File: config.mk
export PLATFORM = ihp-sg13g2
export DESIGN_NAME = enum_safe_cast_stream
export DESIGN_NICKNAME = d
export VERILOG_FILES = /design/src/rtl/enum_safe_cast_stream.sv
export SDC_FILE = /design/constraint.sdc
export NUM_CORES = 1
export LEC_CHECK = 0
export BUFFER_PORTS_ARGS = -buffer_cell sg13g2_buf_2
export CELL_PAD_IN_SITES_DETAIL_PLACEMENT = 1
export CELL_PAD_IN_SITES_GLOBAL_PLACEMENT = 1
export CORE_ASPECT_RATIO = 0.9
export CORE_MARGIN = 20
export CORE_UTILIZATION = 26
export DETAILED_ROUTE_END_ITERATION = 6
export PLACE_DENSITY_LB_ADDON = 0.2
export SLEW_MARGIN = 20
export SYNTH_ARGS = -nofsm -noshare
export SYNTH_HDL_FRONTEND = slang
export SYNTH_SLANG_ARGS = --single-unit
export TNS_END_PERCENT = 5
File: constraint.sdc
create_clock -name clock -period 0.8 [get_ports clock]
set_input_delay 0.04 -clock clock [delete_from_list [all_inputs] [get_ports clock]]
set_output_delay 0.04 -clock clock [all_outputs]
set_load 0.05 [all_outputs]
File: src/rtl/enum_safe_cast_stream.sv
// Streaming UInt->enum cast: one valid/ready register stage with a legality check against LEGAL_VALS.
// Define ENUM_CAST_STATS_EN to build err_sticky/illegal_cnt/total_cnt; otherwise they are tied to zero.
module enum_safe_cast_stream #(
  parameter int unsigned                  WIDTH      = 7,
  parameter int unsigned                  NUM_VALS   = 5,
  parameter logic [NUM_VALS*WIDTH-1:0]    LEGAL_VALS = {7'd101, 7'd100, 7'd2, 7'd1, 7'd0},
  parameter bit                           STRICT     = 1'b0,
  parameter int unsigned                  CNT_W      = 16,
  localparam int unsigned                 IDX_W      = (NUM_VALS > 1) ? $clog2(NUM_VALS) : 1
) (
  input  logic             clock,
  input  logic             reset,
  input  logic             in_valid,
  output logic             in_ready,
  input  logic [WIDTH-1:0] in_data,
  output logic             out_valid,
  input  logic             out_ready,
  output logic [WIDTH-1:0] out_data,
  output logic             out_legal,
  output logic [IDX_W-1:0] out_index,
  input  logic             clr_stats,
  output logic             err_sticky,
  output logic [CNT_W-1:0] illegal_cnt,
  output logic [CNT_W-1:0] total_cnt
);

  logic             r_valid;
  logic [WIDTH-1:0] r_data;
  logic             r_legal;
  logic [IDX_W-1:0] r_index;

  logic             w_match;
  logic [IDX_W-1:0] w_index;
  logic             w_accept;
  logic             w_load;

  // Scan from the top entry down so the lowest matching index is the one left standing.
  always_comb begin
    w_match = 1'b0;
    w_index = '0;
    for (int unsigned i = NUM_VALS; i > 0; i--) begin
      if (in_data == LEGAL_VALS[(i-1)*WIDTH +: WIDTH]) begin
        w_match = 1'b1;
        w_index = IDX_W'(i - 1);
      end
    end
  end

  assign in_ready = !r_valid || out_ready;
  assign w_accept = in_valid && in_ready;
  assign w_load   = w_accept && (w_match || !STRICT);

  always_ff @(posedge clock) begin
    if (!reset) begin
      r_valid <= 1'b0;
      r_data  <= '0;
      r_legal <= 1'b0;
      r_index <= '0;
    end else if (w_load) begin
      r_valid <= 1'b1;
      r_data  <= in_data;
      r_legal <= w_match;
      r_index <= w_index;
    end else if (out_ready) begin
      r_valid <= 1'b0;
    end
  end

  assign out_valid = r_valid;
  assign out_data  = r_data;
  assign out_legal = r_legal;
  assign out_index = r_index;

`ifdef ENUM_CAST_STATS_EN
  logic             r_sticky;
  logic [CNT_W-1:0] r_illegal;
  logic [CNT_W-1:0] r_total;
  logic             w_illegal_acc;

  assign w_illegal_acc = w_accept && !w_match;

  // A clear coinciding with an accepted beat restarts the counts at that beat.
  always_ff @(posedge clock) begin
    if (!reset) begin
      r_sticky  <= 1'b0;
      r_illegal <= '0;
      r_total   <= '0;
    end else if (clr_stats) begin
      r_sticky  <= w_illegal_acc;
      r_illegal <= CNT_W'(w_illegal_acc);
      r_total   <= CNT_W'(w_accept);
    end else begin
      if (w_illegal_acc)
        r_sticky <= 1'b1;
      if (w_illegal_acc && (r_illegal != '1))
        r_illegal <= r_illegal + CNT_W'(1);
      if (w_accept && (r_total != '1))
        r_total <= r_total + CNT_W'(1);
    end
  end

  assign err_sticky  = r_sticky;
  assign illegal_cnt = r_illegal;
  assign total_cnt   = r_total;
`else
  logic w_unused_clr;
  assign w_unused_clr = clr_stats;
  assign err_sticky   = 1'b0;
  assign illegal_cnt  = '0;
  assign total_cnt    = '0;
`endif

endmodule
# ---- Word level (Yosys, flattened, before mapping)
# Index checks and enable logic that the tools add are counted.
dict set report op_classes {
  muxes 12
  n_reduce_logical 5
  eq_ne 4
}
# cell n
set op_table {}
lappend op_table {{$mux W3} 5}
lappend op_table {{$eq A7 B7 Y1 const B} 2}
lappend op_table {{$eq A7 B1 Y1 const B} 1}
lappend op_table {{$eq A7 B2 Y1 const B} 1}
lappend op_table {{$logic_not A7 Y1} 1}
lappend op_table {{$mux W1} 7}
lappend op_table {{$reduce_bool A2 Y1} 1}
lappend op_table {{$logic_and A1 B1 Y1} 1}
lappend op_table {{$logic_not A1 Y1} 1}
lappend op_table {{$logic_or A1 B1 Y1} 1}
dict set report totals {
  ff_bits 12
  wordCells 25
  inputBits 12
}

# ---- Longest topological paths before layout
# Gate-level depths: netlist of the first run.
dict set report depth {
  depth_word 6
  depth_mapped 4
  depth_no_buf 4
}

# ---- Worst setup path before layout of the first run
# OpenSTA, ideal clock, no wires.
dict set report synth_path {
  path_kind {flip-flop to flip-flop}
  startpoint {reg r_valid, in the netlist out_valid}
  endpoint {reg r_index[0], in the netlist out_index[0]}
  stages_incl_launch_ff 5
  setup_slack_ns -0.207
  required_ns 0.682
  period_less_slack_ns 1.007
  arrival_ns 0.888
  path_cell_list {dfrbpq_1 > nand2b_1 > buf_2 > a21oi_1 > a21o_1}
}
dict set report synth_via {
  elab_chain_len 3
}
# element line
set synth_lines {}
lappend synth_lines {{from (decl)} 27} ;# logic r_valid;
lappend synth_lines {{from (signal assigned)} 55} ;# r_valid <= 1'b0;
lappend synth_lines {{from (signal assigned)} 60} ;# r_valid <= 1'b1;
lappend synth_lines {{from (signal assigned)} 65} ;# r_valid <= 1'b0;
lappend synth_lines {{$logic_not A1 Y1} 49} ;# assign in_ready = !r_valid || out_ready;
lappend synth_lines {{$logic_or A1 B1 Y1} 49}
lappend synth_lines {{net in_ready} 14} ;# output logic in_ready,
lappend synth_lines {{$logic_and A1 B1 Y1} 50} ;# assign w_accept = in_valid && in_ready;
lappend synth_lines {{to (signal assigned)} 63} ;# r_index <= w_index;
lappend synth_lines {{to (decl)} 30} ;# logic [IDX_W-1:0] r_index;
# The timed path passes the listed nets, and every way through them passes these cells.
# A chain may end at the register's enable or synchronous reset.

# ---- Final worst setup path of the first run
dict set report layout_path {
  startpoint {reg r_valid, in the netlist out_valid}
  endpoint {reg r_legal, in the netlist out_legal}
}
dict set report layout_via {
  elab_chain_len 3
}
# element line
set layout_lines {}
lappend layout_lines {{$logic_not A1 Y1} 49}
lappend layout_lines {{$logic_or A1 B1 Y1} 49}
lappend layout_lines {{$logic_and A1 B1 Y1} 50}
lappend layout_lines {{to (signal assigned)} 62} ;# r_legal <= w_match;
lappend layout_lines {{to (decl)} 29} ;# logic r_legal;
# No other way between the ends.

==> results of run 1 <==
[path summary, 6_finish.rpt]
path | to | start | cells after the start | slack, ns
max | out_legal | out_valid | 4 | 0.007
min | out_data[5] | in_data[5] | 3 | 0.06
max reg2reg | out_legal | out_valid | 4 | 0.007
min reg2reg | out_data[3] | out_data[3] | 2 | 0.30
[flip-flops by register name, indices dropped and copies added, names as in the netlist]
signal     flops
out_index      3
out_valid      1
out_legal      1
out_data       7
[routing by layer]
metal   part of all wire, %  GRT usage (%)  vias up
Metal1                    -              -      330
Metal2                   55          10.05      261
Metal3                   45          6.449        6
Metal4                 0.54              0        0
Metal5                    0              0        -
[cell usage in the layout (no fill, tap or decap)]
cell,instances
tielo,33
buf_2,22
tiehi,12
dfrbpq_1,11
nand2_1,9
a21oi_1,9
buf_1,9
nand3_1,8
buf_4,4
a21o_1,3
inv_1,2
mux2_2,2
nor3_1,2
or4_1,2
nand2b_2,1
nand2_2,1
a21oi_2,1
or3_1,1
nor2_1,1
nand4_1,1
a221oi_1,1
dfrbpq_2,1
buf_8,1
[report_power, final]
group	switching [mW]	internal, mW
combinational	0.263	0.0571
sequential	0.00664	0.837
clock	0.137	0.152
total	0.406	1.05
[stage by stage]
| stage | TNS, ns | setup slack (ns) | util, % | power (mW) |
|---|---|---|---|---|
| global route | -0.03558 | -0.03411 | 38.11 | 1.507 |
| detailed placement | -0.04963 | -0.02554 | 36.73 | 1.162 |
| finish | 0 | 0.006725 | 38.11 | 1.453 |
| global placement | 0 | 0.003176 | 36.73 | 1.160 |
| CTS | -0.09220 | -0.04272 | 37.99 | 1.456 |
| floorplan | -0.1374 | -0.05284 | - | 1.129 |
[critical path, stage by stage (launching register included)]
cell and delay, ns:
dfrbpq_2 0.19, nand2b_2 0.05, nand4_1 0.17, a221oi_1 0.15
a21o_1 0.11
[layout make-up]
cell class	instances	area, sq um	share of cell area, %
Sequential cell	12	589.7	34.61
Multi-Input combinational cell	42	430.0	25.24
Tie cell	45	326.6	19.17
Timing Repair Buffer	32	295.7	17.36
Clock buffer	4	50.80	2.982
Inverter	2	10.89	0.6390
[cells by family after synthesis]
logic type | Yosys count
multiplexers | 2
buffers and inverters | 37
AO/OA/AOI/OAI | 14
flip-flops | 12
other | 2
AND/OR/NAND/NOR | 26
[repair_timing]
item                                    4_1_cts  5_1_grt
pin swaps                                     2        1
gates resized for setup                       1        1
endpoints found under the setup margin        4        8
==> results.json, run 1 <==
{
  "tritoncts": "built",
  "critical_path_peak_fanout": 4,
  "post_drt_wl_per_cell_microns": 25.47,
  "instances_no_fill": 137,
  "cts_inserted_buffers": 3,
  "grt_start_max_net_pins": 9,
  "report.final.slew_viol_count": 0,
  "timing_worst_setup_path_type": "register to register",
  "timing.hold.worst.class": "input port to register",
  "wl_metal4_microns": 19,
  "yosysWarnings": 1,
  "status": "complete, no violations",
  "cts_post_setup_buffers_inserted": 0,
  "vias": 597,
  "number_of_max_fanout_violations_in_the_final_report": 0,
  "route.detailed.drc": 0,
  "avgSynthCellArea_sq_um": 13.87,
  "num_antenna_cells": 0,
  "setup.worst_path.end_class": "register",
  "skew_ns": 0.0003019,
  "cts.sink_count": 12,
  "globalplace.congestion": 0.5105,
  "hold_violations": 0,
  "synth_comb_area_leader": "buffers and inverters",
  "grt_pass1_vias": 691,
  "post_route_cells_drive_above_1_share_pct": 24.09,
  "antenna_left": 0,
  "synth_cell_type_count": 19,
  "yosys_register_bits": 12,
  "floorplan.tapcells": 0,
  "required_ns": 0.86,
  "die-width_microns": 114.3,
  "totalWireLength_mm": 3.489,
  "clk_pin_slew_worst_paths_ns": 0.05,
  "buffer_ports.inserted": 23,
  "pwr_density_cell_nw_per_um2": 852.7,
  "post_synth_most_frequent_cells": "33 x buf_1, 12 x dfrbpq_1, 10 x a21oi_1, 9 x nand2_1, 8 x nand3_1",
  "fill_cells": 351,
  "grt.total_usage_pct": 4.014,
  "ys_seq_area_share_pct": 45.57,
  "io_pins": 58,
  "place.detailed.hpwl_mm": 3.052,
  "die_h_microns": 106.8,
  "rsz0062_at_grt": "yes",
  "timing.slew.headroom_pct": 93.08,
  "netlist.area_leader.share_pct": 45.57,
  "clk_root_buffer_cell": "buf_4",
  "synthToLayoutAreaGrowth_pct": 32.07,
  "synth.mux.area_fraction_pct": 3.094,
  "cts_htree_levels": 1,
  "finalCriticalPeriod_ns": 0.7933,
  "finalInstanceArea_sq_um": 1704,
  "post_synth_and_or_nand_nor_area_fraction_pct": 18.28,
  "dr_wl_metal3_mm": 1.558,
  "startpoint_type": "register",
  "initial_antenna_violation_count": 0,
  "clk-insertion-delay-late_ns": 0.17,
  "cts_buffer_depth": 2,
  "floorplan.initialDensity_pct": 28.86,
  "ctsHoldBuffers": 0,
  "firstDrtPassIters": 4,
  "grt_first_pass_wirelength_mm": 4.960,
  "place.detailed.instances": 133,
  "post_synth_instance_area_sq_um": 1290,
  "period_share_pct": 99.16,
  "total_nets_final": 150,
  "coreArea_sq_um": 4471,
  "critPathArrivalTime_ns": 0.85,
  "ys_top_cells_by_area": "dfrbpq_1 46%, buf_1 19%, a21oi_1 7.0%, nand3_1 5.6%, nand2_1 5.1%",
  "p_leak_nw": 164.3,
  "yosysMostFrequentCell": "buf_1",
  "grt_remaining_overflow": 0,
  "worst-slew-pin-transition_ns": 0.1734,
  "ir_drop_mv": 7.854,
  "postSynthCellCount": 93,
  "maxCapViolCount": 0,
  "dr.first_iter.drc_count": 30,
  "worst_hold_slack_ns": 0.05861,
  "placed_area_sq_um": 1642,
  "route.detailed.vias_per_inst": 4.358,
  "parity_gate_share_of_the_synthesized_area_counting_xor_and_xnor_cells_pct": 0,
  "fp.dieArea_sq_um": 12200,
  "fmax_mhz": 1261,
  "netlist.top_cell.by_area": "dfrbpq_1",
  "route.layer.metal2.wl_mm": 1.911,
  "synth-compound-area-share_pct": 11.11,
  "synth_flop_cell": "dfrbpq_1",
  "placement_rows": 16,
  "finalSetupViolCount": 0
}
Power figures use the tool's default switching activity.
==> run 2: changes to the inputs <==
Settings changed: SETUP_SLACK_MARGIN from default to 0.2.
==> run 2 against run 1 <==
  * Global-route usage about the same
  * Cell count rose by 0.73%
  * Wire length rose by 3.3%
  * Utilization up 1.8 points
  * Setup slack better by 0.0046 ns
  * Power increased by 1.5%
  * Sequential cell count unchanged
  * Critical path depth did not move
  * Sequential share of layout area shrank 1.5 points
  * Sequential power is essentially flat
  * Largest power group unchanged
==> results.json, run 2 (synthesized netlist as in run 1, its figures left out) <==
{
  "status": "complete, no violations",
  "clk_pin_slew_worst_paths_ns": 0.05,
  "p_leak_nw": 161.2,
  "instances_no_fill": 138,
  "timing_worst_setup_path_type": "register to register",
  "route.detailed.drc": 0,
  "total_switching_power_mw": 0.4204,
  "clk-insertion-delay-late_ns": 0.17,
  "post_drt_wl_per_cell_microns": 26.12,
  "min_delay_worst_endpoint": "out_data[4]",
  "worstReg2RegEnd": "out_legal",
  "layout_commonest_cell": "tielo",
  "final-seq-area_sq_um": 589.7,
  "period_share_pct": 98.59,
  "critPathBufInv": 0,
  "cts_buffer_depth": 2,
  "grt.total_usage_pct": 4.005,
  "critPathMaxStageDelay_ns": 0.19,
  "report.final.slew_viol_count": 0,
  "worst-r2r-cell-count": 4,
  "finalCriticalPeriod_ns": 0.7887,
  "startpoint_type": "register",
  "placement_rows": 16,
  "setup_ws_final_ns": 0.01131,
  "number_of_max_fanout_violations_in_the_final_report": 0,
  "cpMaxStageDelayCell": "dfrbpq_2",
  "multi_input_comb_area_sq_um": 493.5,
  "worstHoldPathCells": 3,
  "fp.dieArea_sq_um": 12200,
  "internal_power_mw": 1.054,
  "skew_ns": 0.001728,
  "hold_violations": 0,
  "ctsHoldBuffers": 0,
  "worst-slew-pin-transition_ns": 0.1735,
  "p_clk_share_pct": 19.8,
  "grt_remaining_overflow": 0,
  "initial_antenna_violation_count": 0,
  "most-common-layout-cells": "33 x tielo, 22 x buf_2, 12 x tiehi, 11 x dfrbpq_1, 10 x buf_1",
  "die-width_microns": 114.3,
  "cts_inserted_buffers": 3,
  "p_total_mw": 1.474,
  "firstDrtPassIters": 4,
  "worstHoldStart": "in_data[4]",
  "place.detailed.hpwl_mm": 3.052,
  "io_pins": 58,
  "vias": 600,
  "share_comb_of_total_power_pct": 22.9,
  "finalSetupViolCount": 0,
  "die_h_microns": 106.8,
  "total_nets_final": 151,
  "critPathArrivalTime_ns": 0.85,
  "regToRegStartpoint": "out_valid",
  "fill_cells": 346,
  "globalplace.congestion": 0.5105,
  "fmax_mhz": 1268,
  "coreArea_sq_um": 4471,
  "timing.hold.worst.class": "input port to register",
  "seq_power_share_pct": 57.3,
  "grt_first_pass_wirelength_mm": 4.953,
  "critical-path-top-delay-family": "compound AO/OA/AOI/OAI gates",
  "worst-r2r-setup-slack_ns": 0.01,
  "place.detailed.instances": 133,
  "ir_drop_mv": 8.459,
  "grt_start_max_net_pins": 9,
  "num_antenna_cells": 0,
  "worst_hold_slack_ns": 0.06723,
  "tritoncts": "built",
  "switching_share_pct": 28.52,
  "floorplan.initialDensity_pct": 28.86,
  "required_ns": 0.86,
  "antenna_left": 0,
  "route.detailed.vias_per_inst": 4.348,
  "cts_htree_levels": 1,
  "placement.setup.worst_slack_ns": -0.02554,
  "path_cells": "nand2b_2 > nand4_1 > a221oi_1 > a21o_1",
  "buffer_ports.inserted": 23,
  "grt_pass1_vias": 683,
  "rsz0062_at_grt": "yes",
  "totalWireLength_mm": 3.605,
  "floorplan.tapcells": 0,
  "synthToLayoutAreaGrowth_pct": 38.26,
  "dr.first_iter.drc_count": 28,
  "largest_register_ffs": 7,
  "pwr_density_cell_nw_per_um2": 826.5,
  "post_route_cells_drive_above_1_share_pct": 34.06,
  "timing.slew.headroom_pct": 93.08,
  "clk_root_buffer_cell": "buf_4",
  "critical_path_peak_fanout": 4,
  "maxCapViolCount": 0,
  "cts.sink_count": 12,
  "setup.worst_path.end_class": "register"
}
## run 2: cell count changes in the layout (fill, tap and decap cells not counted), moves of 7 or more
cell / change
a21oi_1: -7
a21oi_2: +7
nand2_1: -7
nand2_2: +7
## run 2: routing by layer
metal / vias up / GRT usage, % / routed length [microns]
Metal5: - / 0 / 0
Metal4: 0 / 0 / 17
Metal3: 6 / 6.388 / 1580
Metal2: 261 / 10.09 / 2008
Metal1: 333 / - / -
## run 2: area by class of cell
type                    count  share of cell area, %
repair buffers             33                  17.50
clock buffers               4                  2.848
flip-flops and latches     12                  33.06
tie cells                  45                  18.31
inverters                   2                 0.6104
multi-input cells          42                  27.67
## run 2: how the worst max path moves through the flow
stage,depth (start not counted),to,slack (ns),start
6_report,4,out_legal,0.01,out_valid
2_1_floorplan,4,out_index[2],-0.05,out_valid
5_1_grt,4,out_legal,-0.02,out_valid
4_1_cts,4,out_legal,-0.04,out_valid
3_3_place_gp,4,out_index[0],0.003,out_valid
3_5_place_dp,4,out_index[0],-0.03,out_valid
## run 2: power groups by stage
stage / clock network [mW] / logic [mW] / registers, mW
2_1_floorplan: 0 / 0.237 / 0.892
3_3_place_gp: 0 / 0.306 / 0.854
3_5_place_dp: 0 / 0.308 / 0.854
4_1_cts: 0.303 / 0.311 / 0.843
5_1_grt: 0.322 / 0.359 / 0.845
6_report: 0.292 / 0.337 / 0.845
## run 2: timing repair
action,4_1_cts,5_1_grt
endpoints found under the setup margin,13,13
gates resized for setup,2,15
setup buffers,0,1
pin swaps,8,9
## run 2: through the flow
stage	cell area, sq um	util (%)	setup TNS (ns)
floorplan	1624	-	-0.1374
global placement	1642	36.73	0
detailed placement	1642	36.73	-0.04963
CTS	1702	38.07	-0.09220
global route	1784	39.89	-0.02691
finish	1784	39.89	0
## run 2: tightest hold or removal path, delay by kind of cell
family                 cells  cell delay [ns]
buffers and inverters      1             0.07
and+or+nand+nor            1             0.05
AOI/OAI and AO/OA          1             0.05
==> run 3: changes to the inputs <==
Settings changed: CELL_PAD_IN_SITES_DETAIL_PLACEMENT 1 to default, CELL_PAD_IN_SITES_GLOBAL_PLACEMENT 1 to default, CORE_AREA from default to 20 20 83 86, CORE_ASPECT_RATIO 0.9 to default, CORE_MARGIN 20 to default, CORE_UTILIZATION 26 to default, DIE_AREA from default to 0 0 103 106.
==> run 3 against run 2 <==
  * Hold slack worse by 0.013 ns
  * Wire length down 14%
  * Non-clock buffer count shrank 1
  * Sequential share of layout area rose by 0.069 points
  * Utilization grew 7.7 points
  * Global-route usage increased by 0.079 points
  * Critical path depth is 1 higher
  * First-iteration DRC count grew 130%
  * Largest cell class unchanged
  * Die area is 11% lower
  * Count of clock-buffer cells in the layout is the same
  * Clock power is 29% lower
==> results.json, run 3 (synthesized netlist as in run 1, its figures left out) <==
{
  "status": "complete, no violations",
  "fill_cells": 244,
  "totalNegativeSetupSlack_ns": 0,
  "finalSetupViolCount": 0,
  "coreArea_sq_um": 3774,
  "floorplan.tapcells": 0,
  "cts_buffer_depth": 2,
  "report.final.slew_viol_count": 0,
  "clk_root_buffer_cell": "buf_2",
  "final-seq-area_sq_um": 595.1,
  "grt_remaining_overflow": 0,
  "rsz0062_at_grt": "yes",
  "grt_start_max_net_pins": 9,
  "period_share_pct": 96.97,
  "route.detailed.drc": 0,
  "cts_inserted_buffers": 3,
  "cts.sink_count": 12,
  "grt.total_usage_pct": 4.084,
  "num_antenna_cells": 0,
  "critical_path_peak_fanout": 4,
  "grt_pass1_vias": 681,
  "total_nets_final": 150,
  "critPathBufInv": 1,
  "required_ns": 0.85,
  "worst-r2r-setup-slack_ns": 0.02,
  "critical-path-top-delay-family": "simple AND/OR/NAND/NOR gates",
  "io_pins": 58,
  "path_cells": "nand2b_2 > buf_1 > nand2_2 > or4_1 > a21oi_1",
  "pwr_density_cell_nw_per_um2": 775.4,
  "grt_first_pass_wirelength_mm": 4.572,
  "route.detailed.vias_per_inst": 4.270,
  "critPathMaxStageDelay_ns": 0.20,
  "finalInstanceArea_sq_um": 1796,
  "buffer_ports.inserted": 23,
  "tritoncts": "built",
  "most-common-layout-cells": "33 x tielo, 18 x buf_2, 12 x tiehi",
  "timing.hold.worst.class": "input port to register",
  "hold_violations": 0,
  "fp.dieArea_sq_um": 10920,
  "dr.first_iter.drc_count": 63,
  "critPathArrivalTime_ns": 0.82,
  "globalplace.congestion": 0.5280,
  "worst-r2r-cell-count": 5,
  "top_layer_used": "Metal4",
  "regToRegStartpoint": "out_valid",
  "antenna_left": 0,
  "placement.setup.worst_slack_ns": -0.009303,
  "instances_no_fill": 137,
  "place.detailed.hpwl_mm": 2.600,
  "post_drt_wl_per_cell_microns": 22.61,
  "worstHoldPathCells": 3,
  "number_of_max_fanout_violations_in_the_final_report": 0,
  "route.layer.metal2.wl_mm": 1.573,
  "post_route_cells_drive_above_1_share_pct": 32.85,
  "cts_htree_levels": 1,
  "die_h_microns": 106,
  "ir_drop_mv": 3.984,
  "placed_area_sq_um": 1613,
  "totalWireLength_mm": 3.098,
  "finalCriticalPeriod_ns": 0.7758,
  "min_delay_worst_endpoint": "out_data[3]",
  "cpMaxStageDelayCell": "dfrbpq_2",
  "clk_pin_slew_worst_paths_ns": 0.07,
  "clk-insertion-delay-late_ns": 0.16,
  "floorplan.initialDensity_pct": 34.18,
  "p_total_mw": 1.393,
  "skew_ns": 0.001748,
  "place.detailed.instances": 131,
  "maxCapViolCount": 0,
  "wl_metal4_microns": 30,
  "synthToLayoutAreaGrowth_pct": 39.24,
  "initial_antenna_violation_count": 0,
  "setup_ws_final_ns": 0.02425,
  "timing.slew.headroom_pct": 93.17,
  "firstDrtPassIters": 4,
  "timing_worst_setup_path_type": "register to register",
  "fmax_mhz": 1289,
  "startpoint_type": "register",
  "placement_rows": 16,
  "worst-slew-pin-transition_ns": 0.1712,
  "dr_wl_metal3_mm": 1.494,
  "largest_register_ffs": 7,
  "multi_input_comb_area_sq_um": 460.9,
  "setup.worst_path.end_class": "register",
  "worstReg2RegEnd": "out_index[2]",
  "worstHoldStart": "in_data[3]",
  "die-width_microns": 103,
  "p_leak_nw": 129.2,
  "layout_commonest_cell": "tielo",
  "vias": 585
}
## run 3: cell types whose count changed in the layout (fill, tap and decap cells not counted), sizes merged
| cell | change |
|---|---|
| buf | -1 |
## run 3: metrics by stage
step / hold WS [ns] / utilization, %
after floorplan: 0.1493 / -
after global placement: 0.2296 / 42.74
after detailed placement: 0.2308 / 42.74
after CTS: 0.04812 / 45.72
after global routing: 0.04256 / 47.60
final: 0.05393 / 47.60
## run 3: cell type report
| cell class | instances | area share (%) |
|---|---|---|
| clock buffer | 4 | 1.919 |
| inverter | 2 | 0.6061 |
| multi-input combinational | 42 | 25.66 |
| sequential | 12 | 33.13 |
| tie | 45 | 18.18 |
| timing repair buffer | 32 | 20.50 |
## run 3: layer usage
metal | vias up | global-route usage, %
Metal5 | - | 0
Metal4 | 0 | 0
Metal3 | 4 | 7.044
Metal2 | 250 | 9.655
Metal1 | 331 | -
## run 3: how the worst max path moves through the flow
stage	end	slack, ns	startpoint	cells after the start
2_1_floorplan	out_index[2]	-0.05	out_valid	4
3_3_place_gp	out_index[0]	-0.004	in_data[6]	6
5_1_grt	out_index[2]	-0.05	out_valid	5
6_report	out_index[2]	0.02	out_valid	5
3_5_place_dp	out_index[0]	-0.009	in_data[6]	6
4_1_cts	out_legal	-0.02	out_valid	4
## run 3: what timing repair did
item	CTS	global route
pin swaps	7	4
hold buffers	0	0
gates cloned	0	0
gates resized for setup	11	14
setup endpoints to repair	13	20
setup buffers	1	1
## run 3: worst register-to-register path: stages (launching register included)
cell      delay (ns)
dfrbpq_2        0.20
nand2b_2        0.04
buf_1           0.08
nand2_2         0.09
or4_1           0.18
a21oi_1         0.06
## run 3: where the power goes
| part | internal (mW) | switching [mW] | total [mW] |
|---|---|---|---|
| Combinational | 0.0772 | 0.264 | 0.341 |
| Sequential | 0.835 | 0.00976 | 0.845 |
| Clock | 0.0889 | 0.118 | 0.207 |
